File: config.mk
export PLATFORM = asap7
export DESIGN_NAME = calc_disp
export DESIGN_NICKNAME = d
export VERILOG_FILES = /design/src/rtl/calc_disp_pkg.sv /design/src/rtl/calc_disp_hex7seg.sv /design/src/rtl/calc_disp.sv
export SDC_FILE = /design/constraint.sdc
export NUM_CORES = 1
export LEC_CHECK = 0
export BUFFER_PORTS_ARGS = -buffer_cell BUFx2_ASAP7_75t_R
export CAP_MARGIN = 30
export CORE_ASPECT_RATIO = 0.7
export CORE_MARGIN = 2
export CORE_UTILIZATION = 55
export CORNER = BC
export CTS_BUF_LIST = BUFx4_ASAP7_75t_R BUFx8_ASAP7_75t_R
export CTS_CLUSTER_SIZE = 25
export DETAILED_ROUTE_END_ITERATION = 10
export PLACE_DENSITY = 0.73
export SETUP_SLACK_MARGIN = 10.0
export SKIP_LAST_GASP = 1
export SYNTH_ARGS = -nofsm -noshare
export SYNTH_HDL_FRONTEND = slang
export SYNTH_SLANG_ARGS = --single-unit
export TNS_END_PERCENT = 1
File: constraint.sdc
# times in ps, capacitances in fF
create_clock -name clk -period 450 [get_ports clk]
set_clock_uncertainty 10 [all_clocks]
set_input_delay 22.5 -clock clk [delete_from_list [all_inputs] [get_ports clk]]
set_output_delay 22.5 -clock clk [all_outputs]
set_load 0.5 [all_outputs]
File: src/rtl/calc_disp_pkg.sv
// Shared constants and types for the calculator display reader.
// Digit font, blanking constants and the digit index type live here so
// the scanner and the segment decoder agree on a single definition.
package calc_disp_pkg;

    localparam int NUM_DIGITS = 4;

    // Active-low "everything off" patterns for the segment and anode buses.
    localparam logic [6:0] SEG_OFF = 7'h7F;
    localparam logic [3:0] AN_OFF  = 4'hF;

    // Index of a digit slot within a scan frame, 0 = least significant.
    typedef logic [1:0] digit_idx_t;

    // Standard hex font, active-low, bit 0 = segment a .. bit 6 = segment g.
    localparam logic [6:0] HEX_FONT [0:15] = '{
        7'h40, 7'h79, 7'h24, 7'h30,
        7'h19, 7'h12, 7'h02, 7'h78,
        7'h00, 7'h10, 7'h08, 7'h03,
        7'h46, 7'h21, 7'h06, 7'h0E
    };

    // Active-low anode pattern that enables exactly the given digit.
    function automatic logic [3:0] digit_enable(input digit_idx_t idx);
        logic [3:0] onehot;
        onehot = 4'b0001 << idx;
        return ~onehot;
    endfunction

endpackage

File: src/rtl/calc_disp_hex7seg.sv
// Combinational hex-to-7-segment decoder (active-low segments).
module hex7seg
    import calc_disp_pkg::*;
(
    input  logic [3:0] nibble,
    output logic [6:0] seg
);

    assign seg = HEX_FONT[nibble];

endmodule

File: src/rtl/calc_disp.sv
// Four-digit multiplexed hex display reader for the calculator accumulator.
// A loaded value is held pending and only committed when the scan wraps
// from digit 3 back to digit 0, so no frame mixes old and new digits.
// Optional build macro: CALC_DISP_SIGNED_EN -- show negative values as a
// magnitude with the digit-3 decimal point lit as a minus sign.
module calc_disp
    import calc_disp_pkg::*;
#(
    parameter int REFRESH_DIV = 100000
) (
    input  logic        clk,
    input  logic        rst,
    input  logic [15:0] value_in,
    input  logic        load,
    input  logic        blank_lz,
    output logic [3:0]  an,
    output logic [6:0]  seg,
    output logic        dp,
    output logic        frame_done,
    output logic        pending
);

    localparam int                CNT_W    = $clog2(REFRESH_DIV);
    localparam logic [CNT_W-1:0]  DIV_LAST = CNT_W'(REFRESH_DIV - 1);

    logic [CNT_W-1:0] div_cnt;
    digit_idx_t       digit_idx;
    logic             scan_on;     // cleared by reset: first tick starts at digit 0
    logic [15:0]      disp_reg;
    logic [15:0]      pend_reg;

    logic             tick;
    logic             frame_wrap;
    logic             commit;
    digit_idx_t       idx_next;
    logic [15:0]      disp_next;
    logic [15:0]      show_value;
    logic [3:0]       nib_nz;
    logic [3:0]       nibble;
    logic [6:0]       font_seg;
    logic             blank_slot;
    logic [3:0]       an_next;
    logic [6:0]       seg_next;
    logic             dp_next;

    assign tick       = (div_cnt == DIV_LAST);
    // The wrap 3 -> 0 is the only point where a new value may enter the display.
    assign frame_wrap = tick && scan_on && (digit_idx == digit_idx_t'(NUM_DIGITS - 1));
    assign commit     = frame_wrap && pending;
    // Straight after reset the first tick shows digit 0 rather than advancing.
    assign idx_next   = scan_on ? digit_idx_t'(digit_idx + 2'd1) : digit_idx_t'(0);
    // Decode from the value that will be on screen after this edge, so
    // digit 0 of a new frame already uses the freshly committed value.
    assign disp_next  = commit ? pend_reg : disp_reg;

`ifdef CALC_DISP_SIGNED_EN
    logic negative;
    assign negative   = disp_next[15];
    // 0x8000 negates to itself, which displays as 8000 as intended.
    assign show_value = negative ? (16'h0000 - disp_next) : disp_next;
`else
    assign show_value = disp_next;
`endif

    // Per-nibble non-zero flags feed the leading-zero blanking test.
    generate
        for (genvar gi = 0; gi < NUM_DIGITS; gi++) begin : g_nz
            assign nib_nz[gi] = |show_value[4*gi +: 4];
        end
    endgenerate

    assign nibble = show_value[{idx_next, 2'b00} +: 4];

    hex7seg u_hex7seg (
        .nibble (nibble),
        .seg    (font_seg)
    );

    // Slot i (i>0) is blank when it and every more significant nibble are zero.
    assign blank_slot = blank_lz && (idx_next != digit_idx_t'(0))
                        && ((nib_nz >> idx_next) == 4'b0000);

    // Next-slot anode/segment/decimal-point pattern.
    always_comb begin
        an_next  = blank_slot ? AN_OFF  : digit_enable(idx_next);
        seg_next = blank_slot ? SEG_OFF : font_seg;
        dp_next  = 1'b1;
`ifdef CALC_DISP_SIGNED_EN
        // The digit-3 slot carries the minus sign, so it stays enabled
        // even when its digit is blanked.
        if (negative && (idx_next == digit_idx_t'(NUM_DIGITS - 1))) begin
            an_next = digit_enable(idx_next);
            dp_next = 1'b0;
        end
`endif
    end

    // Prescaler: one tick every REFRESH_DIV clocks.
    always_ff @(posedge clk or posedge rst) begin
        if (rst) begin
            div_cnt <= '0;
        end else if (tick) begin
            div_cnt <= '0;
        end else begin
            div_cnt <= div_cnt + 1'b1;
        end
    end

    // Digit scanner and registered display outputs, updated on each tick.
    always_ff @(posedge clk or posedge rst) begin
        if (rst) begin
            digit_idx <= '0;
            scan_on   <= 1'b0;
            an        <= AN_OFF;
            seg       <= SEG_OFF;
            dp        <= 1'b1;
        end else if (tick) begin
            digit_idx <= idx_next;
            scan_on   <= 1'b1;
            an        <= an_next;
            seg       <= seg_next;
            dp        <= dp_next;
        end
    end

    // Frame boundary pulse and commit of the pending value.
    always_ff @(posedge clk or posedge rst) begin
        if (rst) begin
            frame_done <= 1'b0;
            disp_reg   <= '0;
        end else begin
            frame_done <= frame_wrap;
            if (commit) begin
                disp_reg <= pend_reg;
            end
        end
    end

    // Pending capture: the last load wins; a load coinciding with a commit
    // keeps the value pending for the following frame.
    always_ff @(posedge clk or posedge rst) begin
        if (rst) begin
            pend_reg <= '0;
            pending  <= 1'b0;
        end else begin
            if (load) begin
                pend_reg <= value_in;
                pending  <= 1'b1;
            end else if (commit) begin
                pending  <= 1'b0;
            end
        end
    end

endmodule

==> flow_summary.rst, run 1 <==
.. list-table::
   :header-rows: 1

   * - Metric
     - Value
   * - Setup repair after global routing missed its margin
     - false
   * - Sequence of cells on the critical path
     - OR4x1, OR5x1, OR3x2, AOI211x1, OR3x1, MAJx2, AO222x2, OA21x2
   * - Clock tree from TritonCTS
     - done
   * - Critical register-to-register path startpoint
     - digit_idx[0]$_DFFE_PP0P_
   * - Via/cell ratio
     - 6.731
   * - Mapped Area
     - 51.56 um^2
   * - CP Data Required Time
     - 473 ps
   * - Yosys reg bits
     - 65
   * - Most used flip-flop cell after synthesis
     - DFFASRHQNx1
   * - Worst Path Arrival
     - 381 ps
   * - Combined global-route utilization of all metal layers
     - 6.189%
   * - Final routed wire length divided by cell count
     - 1.788 um
   * - Number of gates on the worst path with buffers counted
     - 8
   * - Remaining antenna violation count
     - 0
   * - Std-Cell Core Area
     - 90.06 um^2
   * - Critical Path Start Type
     - register
   * - Floorplan die area
     - 188.4 um^2
   * - Wire length of the first global-routing pass
     - 1560 um
   * - M3 wirelength from detailed routing
     - 435 um
   * - Via count
     - 3527
   * - Mean instance size in the synthesized netlist
     - 0.1539 um^2
   * - Top fanout value on the critical path
     - 22
   * - Reg2Reg Setup Slack
     - 92 ps
   * - Biggest area consumer among synthesized cells
     - DFFASRHQNx1
   * - Capturing element of the worst setup path
     - seg[5]$_DFFE_PP1P_
   * - Clock latency on the worst-skew pair
     - 46 ps
   * - Kind of critical path
     - register to register
   * - Total number of nets in the final design
     - 482
   * - Initial Util
     - 57.24%
   * - Classification of the worst-slack hold path
     - input port to register
   * - Proportion of synthesized chip area in sequential cells
     - 47.79%
   * - Share of synthesized registers carrying an async set or reset
     - 100.0%
   * - Maxcap violations
     - 0
   * - Worst max-slew margin expressed relative to the limit
     - 48.60%
   * - Final RePlAce weighted congestion
     - 0.5487
   * - Status
     - finished clean
   * - Height of the chip
     - 12.10 um
   * - Leakage Power
     - 30.82 nW
   * - CTS Root Cell
     - BUFx4
   * - Crit path buf inv count
     - 0
   * - Final design area excluding fillers
     - 61.37 um^2
   * - CTS HTree Levels
     - 3
   * - Placed instance area
     - 57.46 um^2
   * - Endpoint of the worst register-to-register path
     - seg[5]$_DFFE_PP1P_
   * - Worst ir drop on vdd
     - 0.001486 V
   * - Final slew viol count
     - 0
   * - Pwr per Cell Area
     - 5345 nW/um^2
   * - Clock transition at the registers of the reported paths
     - 16 ps
   * - Pre-Repair DR Iteration Count
     - 4
   * - Post-CTS Resized
     - 0
   * - Num Clock Sinks
     - 65
   * - Port Buffers
     - 32
   * - Number of DRC violations after detailed-routing iteration 0
     - 73
   * - Flip-flop count of the largest register after layout
     - 17
   * - Cts bufs inserted
     - 9
   * - Total setup violations reported at the end of the flow
     - 0
   * - Overall die width
     - 15.57 um
   * - Stage delay of the slowest cell on the critical path
     - 62 ps
   * - Number of buffers between clock root and the deepest sink
     - 2
   * - Source of the critical timing path
     - digit_idx[0]$_DFFE_PP0P_
   * - Number of endpoints with negative hold slack in the final report
     - 0
   * - Standard-cell row count
     - 29
   * - Vias in the first global route
     - 3242
   * - Largest net degree at the start of global routing
     - 44
   * - Share of Yosys cell area claimed by the top area cell type
     - 47.79%
   * - CP Capture Type
     - register
   * - Detailed-route wire length
     - 937 um
   * - Diode insertion count for antenna repair
     - 0
   * - M2 Routed Length
     - 369 um
   * - Worst-Margin Slew
     - 164.5 ps
   * - Ports placed on the boundary
     - 34
   * - Synthesized instance count
     - 335
   * - Worst path top cell family by delay
     - simple AND/OR/NAND/NOR gates
   * - Synth Warn #
     - 1
   * - Growth of design area from synthesis to finish
     - 19.03%
   * - Fmax
     - 2791 MHz
   * - Final period util
     - 79.63%
   * - Length of routed M4 wiring
     - 116 um
   * - Filler Cells Inserted
     - 452
   * - Number of design rule violations left after detail routing
     - 0
   * - Post-detailed-placement half-perimeter wirelength
     - 705.3 um
   * - Distinct cell type count after synthesis
     - 38
   * - Slowest library cell on the worst path
     - OR5x1
   * - Cell types occupying the most area after synthesis
     - DFFASRHQNx1, OA21x2, NAND2x1
   * - Fin Setup TNS
     - 0 ps
   * - Overall overflow remaining after global route
     - 0
   * - Worst Reg2Reg Path Length in Cells
     - 8
   * - Share of cells above drive strength 1
     - 34.33%
   * - Minimum clock period
     - 358.4 ps
-- worst min path at each step --
stage,endpoint,cells past startpoint,start,slack (ps)
after detailed placement,pend_reg[11]$_DFFE_PP0P_,2,value_in[11],29
final,pend_reg[8]$_DFFE_PP0P_,4,value_in[8],2
after floorplan,pend_reg[0]$_DFFE_PP0P_,1,value_in[0],17
after global placement,seg[2]$_DFFE_PP1P_,1,seg[2]$_DFFE_PP1P_,28
after global routing,pend_reg[11]$_DFFE_PP0P_,4,value_in[11],1
after CTS,pend_reg[11]$_DFFE_PP0P_,4,value_in[11],2
-- routing by layer --
| layer | up-vias | track usage [%] | part of all wire, % |
|---|---|---|---|
| M3 | 185 | 11.32 | 46 |
| M1 | 1346 | - | - |
| M6 | 0 | 0 | 0 |
| M7 | - | 0 | 0 |
| M2 | 1973 | 14.62 | 39 |
| M5 | 0 | 1.467 | 1.7 |
| M4 | 23 | 2.943 | 12 |
-- repair_timing --
item                                   CTS  global route
setup buffers                            0             0
endpoints found under the hold margin   19             0
hold buffers                            33             0
-- area by class of cell --
class | instances | area (um^2) | share of cell area, %
clock buffer | 12 | 1.298 | 2.115
clock inverter | 3 | 0.2041 | 0.3326
inverter | 38 | 1.677 | 2.732
multi-input combinational | 215 | 23.88 | 38.92
sequential | 65 | 24.64 | 40.15
tap | 58 | 1.691 | 2.756
tie | 66 | 2.887 | 4.704
timing repair buffer | 67 | 5.088 | 8.292
-- cells in the final DEF (no fill, tap or decap), drive strengths merged, types with 4 or more instances in the layout --
cell type  count
AND4           9
AOI22          4
NOR2           5
INV           41
BUF           79
OR3           19
OR2            6
OAI22          4
OR5            9
AO21           6
TIEHI         66
OAI21          7
NAND2         25
OA21          27
AND3          11
AND2          21
XOR2           6
NOR3           9
DFFASRHQN     65
OA22           5
AOI21         16
AOI211         4
XNOR2          5
OR4            8
-- cells by family (layout without fill, tap and decap cells) --
group                      Yosys count  after routing  synth area share [%]
xor gates and xnor gates            11             11                 3.450
AOI/OAI and AO/OA                   79             79                 18.58
other                                1             66               0.08484
and+or+nand+nor                    124            124                 24.04
buffers and inverters               54            120                 5.798
DFF                                 65             65                 47.79
adders and majority gates            1              1                0.2545
-- report_power, final --
group          internal [W]  total [W]  switching, W
Combinational     0.0000148  0.0000322     0.0000174
Sequential         0.000144   0.000149    0.00000485
Clock             0.0000706   0.000146     0.0000758
Total              0.000230   0.000328     0.0000980
-- metrics by stage --
stage / instances / utilization, % / setup WS [ps] / hold slack, ps / power [W]
floorplan: 400 / - / 140.3 / 16.93 / 0.0001723
global placement: 475 / 63.51 / 103.9 / 28.47 / 0.0001778
detailed placement: 476 / 63.80 / 98.02 / 28.67 / 0.0001789
CTS: 524 / 68.14 / 95.52 / 1.655 / 0.0003294
global route: 524 / 68.14 / 84.92 / 1.034 / 0.0003389
finish: 524 / 68.14 / 91.65 / 2.414 / 0.0003280
-- worst reg2reg max path, stage delays in order, from the launching register on --
cell,delay [ps]
DFFASRHQNx1,58
OR4x1,31
OR5x1,62
OR3x2,62
AOI211x1,26
OR3x1,35
MAJx2,29
AO222x2,18
OA21x2,16
-- cell usage after synthesis, types with 2 or more instances --
cell	instances
INVx1	38
OR4x1	8
OA22x2	5
OAI21x1	7
NOR3x2	2
XNOR2x2	4
XOR2x2	6
OR3x1	18
AOI211x1	4
AO21x1	6
NOR3x1	7
AOI21x1	16
AND4x1	9
BUFx2	13
NOR2x1	5
BUFx6f	2
OAI22x1	4
OR2x2	6
AND2x2	21
AND3x1	11
NAND2x1	25
AOI22x1	4
DFFASRHQNx1	65
OR5x1	9
OA21x2	27
Power figures use the tool's default switching activity.
==> run 2, diff against run 1 <==
ABC_AREA = 1   (was unset)
clock period = 340 ps   (was 450 ps; I/O delays follow)
==> run 2 against run 1 <==
Effect of this change: first-iteration DRC count grew 22%; sequential power up 37%; via count rose by 13%; final area is 16% higher; critical path depth rose by 7; flip-flop and latch count unchanged; combinational power grew 48%; worst setup slack got worse by 73 ps; clock-buffer cell count unchanged; synthesized cell count increased by 25%; core utilization up 1.6 points; global-route usage grew 0.51 points; critical path type unchanged; critical endpoint is now seg[0]$_DFFE_PP1P_; highest routed layer unchanged.
==> flow_summary.rst, run 2 <==
.. list-table::
   :header-rows: 1

   * - Metric
     - Value
   * - Number of DRC violations after detailed-routing iteration 0
     - 89
   * - Final period util
     - 94.65%
   * - Wire length of the first global-routing pass
     - 1805 um
   * - Mean instance size in the synthesized netlist
     - 0.1391 um^2
   * - Classification of the worst-slack hold path
     - input port to register
   * - Height of the chip
     - 12.61 um
   * - Top fanout value on the critical path
     - 10
   * - Fmax
     - 3107 MHz
   * - Initial Util
     - 57.07%
   * - Standard-cell row count
     - 31
   * - Cell types occupying the most area after synthesis
     - DFFASRHQNx1, NOR2x1, NOR3x1
   * - CP Capture Type
     - register
   * - Flip-flop count of the largest register after layout
     - 17
   * - Share of Yosys cell area claimed by the top area cell type
     - 42.27%
   * - Worst-Margin Slew
     - 170.3 ps
   * - Most used flip-flop cell after synthesis
     - DFFASRHQNx1
   * - Worst Path Arrival
     - 344 ps
   * - CP Data Required Time
     - 362 ps
   * - Remaining antenna violation count
     - 0
   * - Most frequent cell after synthesis
     - NOR2x1
   * - CTS Root Cell
     - BUFx4
   * - Biggest area consumer among synthesized cells
     - DFFASRHQNx1
   * - Fin Setup TNS
     - 0 ps
   * - Clock tree from TritonCTS
     - done
   * - Highest-count cells in the layout ignoring fill and taps
     - BUFx2, NOR2x1, TIEHIx1, DFFASRHQNx1, INVx1
   * - CTS HTree Levels
     - 3
   * - Synthesized instance count
     - 419
   * - Std-Cell Core Area
     - 102.1 um^2
   * - Largest net degree at the start of global routing
     - 48
   * - Detailed-route wire length
     - 1080 um
   * - Port Buffers
     - 32
   * - Worst max-slew margin expressed relative to the limit
     - 46.77%
   * - Post-detailed-placement half-perimeter wirelength
     - 809 um
   * - Number of endpoints with negative hold slack in the final report
     - 0
   * - Slowest library cell on the worst path
     - DFFASRHQNx1
   * - Num Clock Sinks
     - 65
   * - Synth Warn #
     - 1
   * - Share of synthesized registers carrying an async set or reset
     - 100.0%
   * - Overall overflow remaining after global route
     - 0
   * - Ports placed on the boundary
     - 34
   * - Clock transition at the registers of the reported paths
     - 16 ps
   * - Distinct cell type count after synthesis
     - 27
   * - Maxcap violations
     - 0
   * - Proportion of synthesized chip area in sequential cells
     - 42.27%
   * - Top post-synthesis cells by count
     - NOR2x1, DFFASRHQNx1, INVx1
   * - Leakage Power
     - 37.03 nW
   * - Hold Crit Depth
     - 5
   * - Mapped Area
     - 58.29 um^2
   * - Filler Cells Inserted
     - 524
   * - Pre-Repair DR Iteration Count
     - 3
   * - Number of buffers between clock root and the deepest sink
     - 2
   * - Combined global-route utilization of all metal layers
     - 6.698%
   * - Reg2Reg Setup Slack
     - 18 ps
   * - Stage delay of the slowest cell on the critical path
     - 53 ps
   * - Floorplan die area
     - 205.6 um^2
   * - Sink of the worst hold path
     - pend_reg[11]$_DFFE_PP0P_
   * - Critical register-to-register path startpoint
     - div_cnt[11]$_DFF_PP0_
   * - Share of cells above drive strength 1
     - 27.43%
   * - Worst ir drop on vdd
     - 0.002181 V
   * - Length of routed M4 wiring
     - 110 um
   * - Total setup violations reported at the end of the flow
     - 0
   * - Final Power
     - 0.0004511 W
   * - Clock latency on the worst-skew pair
     - 46 ps
   * - Overall die width
     - 16.30 um
   * - Footprint of the multi-input gates
     - 29.50 um^2
   * - Vias in the first global route
     - 3694
   * - Yosys reg bits
     - 65
   * - FF/Latch Area
     - 24.64 um^2
   * - Via count
     - 3997
   * - Final routed wire length divided by cell count
     - 1.664 um
   * - Most common cell after layout, fill and taps aside
     - BUFx2
   * - Setup repair after global routing missed its margin
     - true
   * - Placed instance area
     - 65.20 um^2
   * - Diode insertion count for antenna repair
     - 0
   * - Critical Path Start Type
     - register
   * - Number of design rule violations left after detail routing
     - 0
   * - Final design area excluding fillers
     - 71.27 um^2
   * - Via/cell ratio
     - 6.159
   * - Sequence of cells on the critical path
     - INVx2, NOR2x1, NAND3x1, NOR2x2, NAND3x2, BUFx6f, NOR3x1, NOR2x1, AND2x2, OAI21x1, INVx2, NAND2x1, NAND2x1, AOI21x1, AOI21x1
   * - Minimum clock period
     - 321.8 ps
   * - Final RePlAce weighted congestion
     - 0.5567
   * - Kind of critical path
     - register to register
   * - Worst Reg2Reg Path Length in Cells
     - 15
   * - Final slew viol count
     - 0
   * - Post-CTS Resized
     - 0
   * - Crit path buf inv count
     - 3
   * - Worst path top cell family by delay
     - simple AND/OR/NAND/NOR gates
   * - M3 wirelength from detailed routing
     - 480 um
   * - Cts bufs inserted
     - 9
   * - Hold_sp
     - value_in[11]
   * - M2 Routed Length
     - 471 um
   * - Pwr per Cell Area
     - 6330 nW/um^2
   * - Status
     - finished clean
   * - Growth of design area from synthesis to finish
     - 22.26%
   * - Total number of nets in the final design
     - 603
   * - Endpoint of the worst register-to-register path
     - seg[0]$_DFFE_PP1P_
## run 2: cell count changes in the layout (fill, tap and decap cells not counted), moves of 10 or more
cell,before,now
NOR2x1,5,79
INVx1,37,64
AO21x1,6,30
OA21x2,27,7
BUFx2,65,81
OR3x1,18,2
BUFx3,1,16
NOR3x1,7,21
OAI21x1,7,20
AND2x2,21,11
## run 2: cells by family (layout without fill, tap and decap cells)
family                 after synthesis  count (layout)  share of synthesized area, %
buffers and inverters               83             186                         7.054
XOR/XNOR                             7               7                         1.926
AND/OR/NAND/NOR                    179             179                         33.34
other                                1              66                       0.07504
AO/OA/AOI/OAI                       84              84                         15.33
flip-flops                          65              65                         42.27
## run 2: worst max-delay path by stage
stage                                startpoint                 end  slack, ps  cells after the start
after floorplan            div_cnt[0]$_DFF_PP0_  seg[6]$_DFFE_PP1P_         38                     13
after global placement     div_cnt[0]$_DFF_PP0_  seg[0]$_DFFE_PP1P_         20                     14
after detailed placement   div_cnt[0]$_DFF_PP0_  seg[0]$_DFFE_PP1P_         13                     14
after CTS                  div_cnt[0]$_DFF_PP0_  seg[0]$_DFFE_PP1P_         10                     14
after global routing      div_cnt[11]$_DFF_PP0_  seg[1]$_DFFE_PP1P_          9                     15
final                     div_cnt[11]$_DFF_PP0_  seg[0]$_DFFE_PP1P_         18                     15
## run 2: repair_timing
action,CTS,global route
hold buffers,49,0
setup buffers,0,10
endpoints found under the hold margin,26,0
endpoints found under the setup margin,0,7
## run 2: area by class of cell
class	instances	area share, %
sequential	65	34.57
timing repair buffer	99	10.66
clock buffer	12	1.923
tap	62	2.537
clock inverter	3	0.2660
multi-input combinational	270	41.39
inverter	72	4.603
tie	66	4.051
## run 2: power breakdown
part / internal, W / switching (W)
registers: 0.000197 / 0.00000674
clock network: 0.0000994 / 0.000100
logic: 0.0000222 / 0.0000254
total: 0.000318 / 0.000133
## run 2: stage by stage
stage	utilization, %	setup slack [ps]	hold slack, ps	cells
CTS	68.86	10.29	5.968	639
floorplan	-	37.58	9.302	484
finish	69.77	18.18	7.201	649
global placement	63.83	20.06	20.78	575
global route	69.77	8.575	5.302	649
detailed placement	63.83	12.95	21.12	575
## run 2: worst reg2reg max path, stage delays in order (launching register included)
cell         delay (ps)
DFFASRHQNx1          53
INVx2                17
NOR2x1               12
NAND3x1              19
NOR2x2               13
NAND3x2              22
BUFx6f               23
NOR3x1               16
NOR2x1               17
AND2x2               17
OAI21x1              18
INVx2                20
NAND2x1              14
NAND2x1              15
AOI21x1              11
AOI21x1               9
## run 2: per-layer routing
metal / GRT usage, % / vias to the layer above / part of all wire (%)
M1: - / 1573 / -
M2: 17.25 / 2205 / 44
M3: 11.75 / 198 / 44
M4: 2.604 / 21 / 10
M5: 1.348 / 0 / 1.8
M6: 0 / 0 / 0
M7: 0 / - / 0
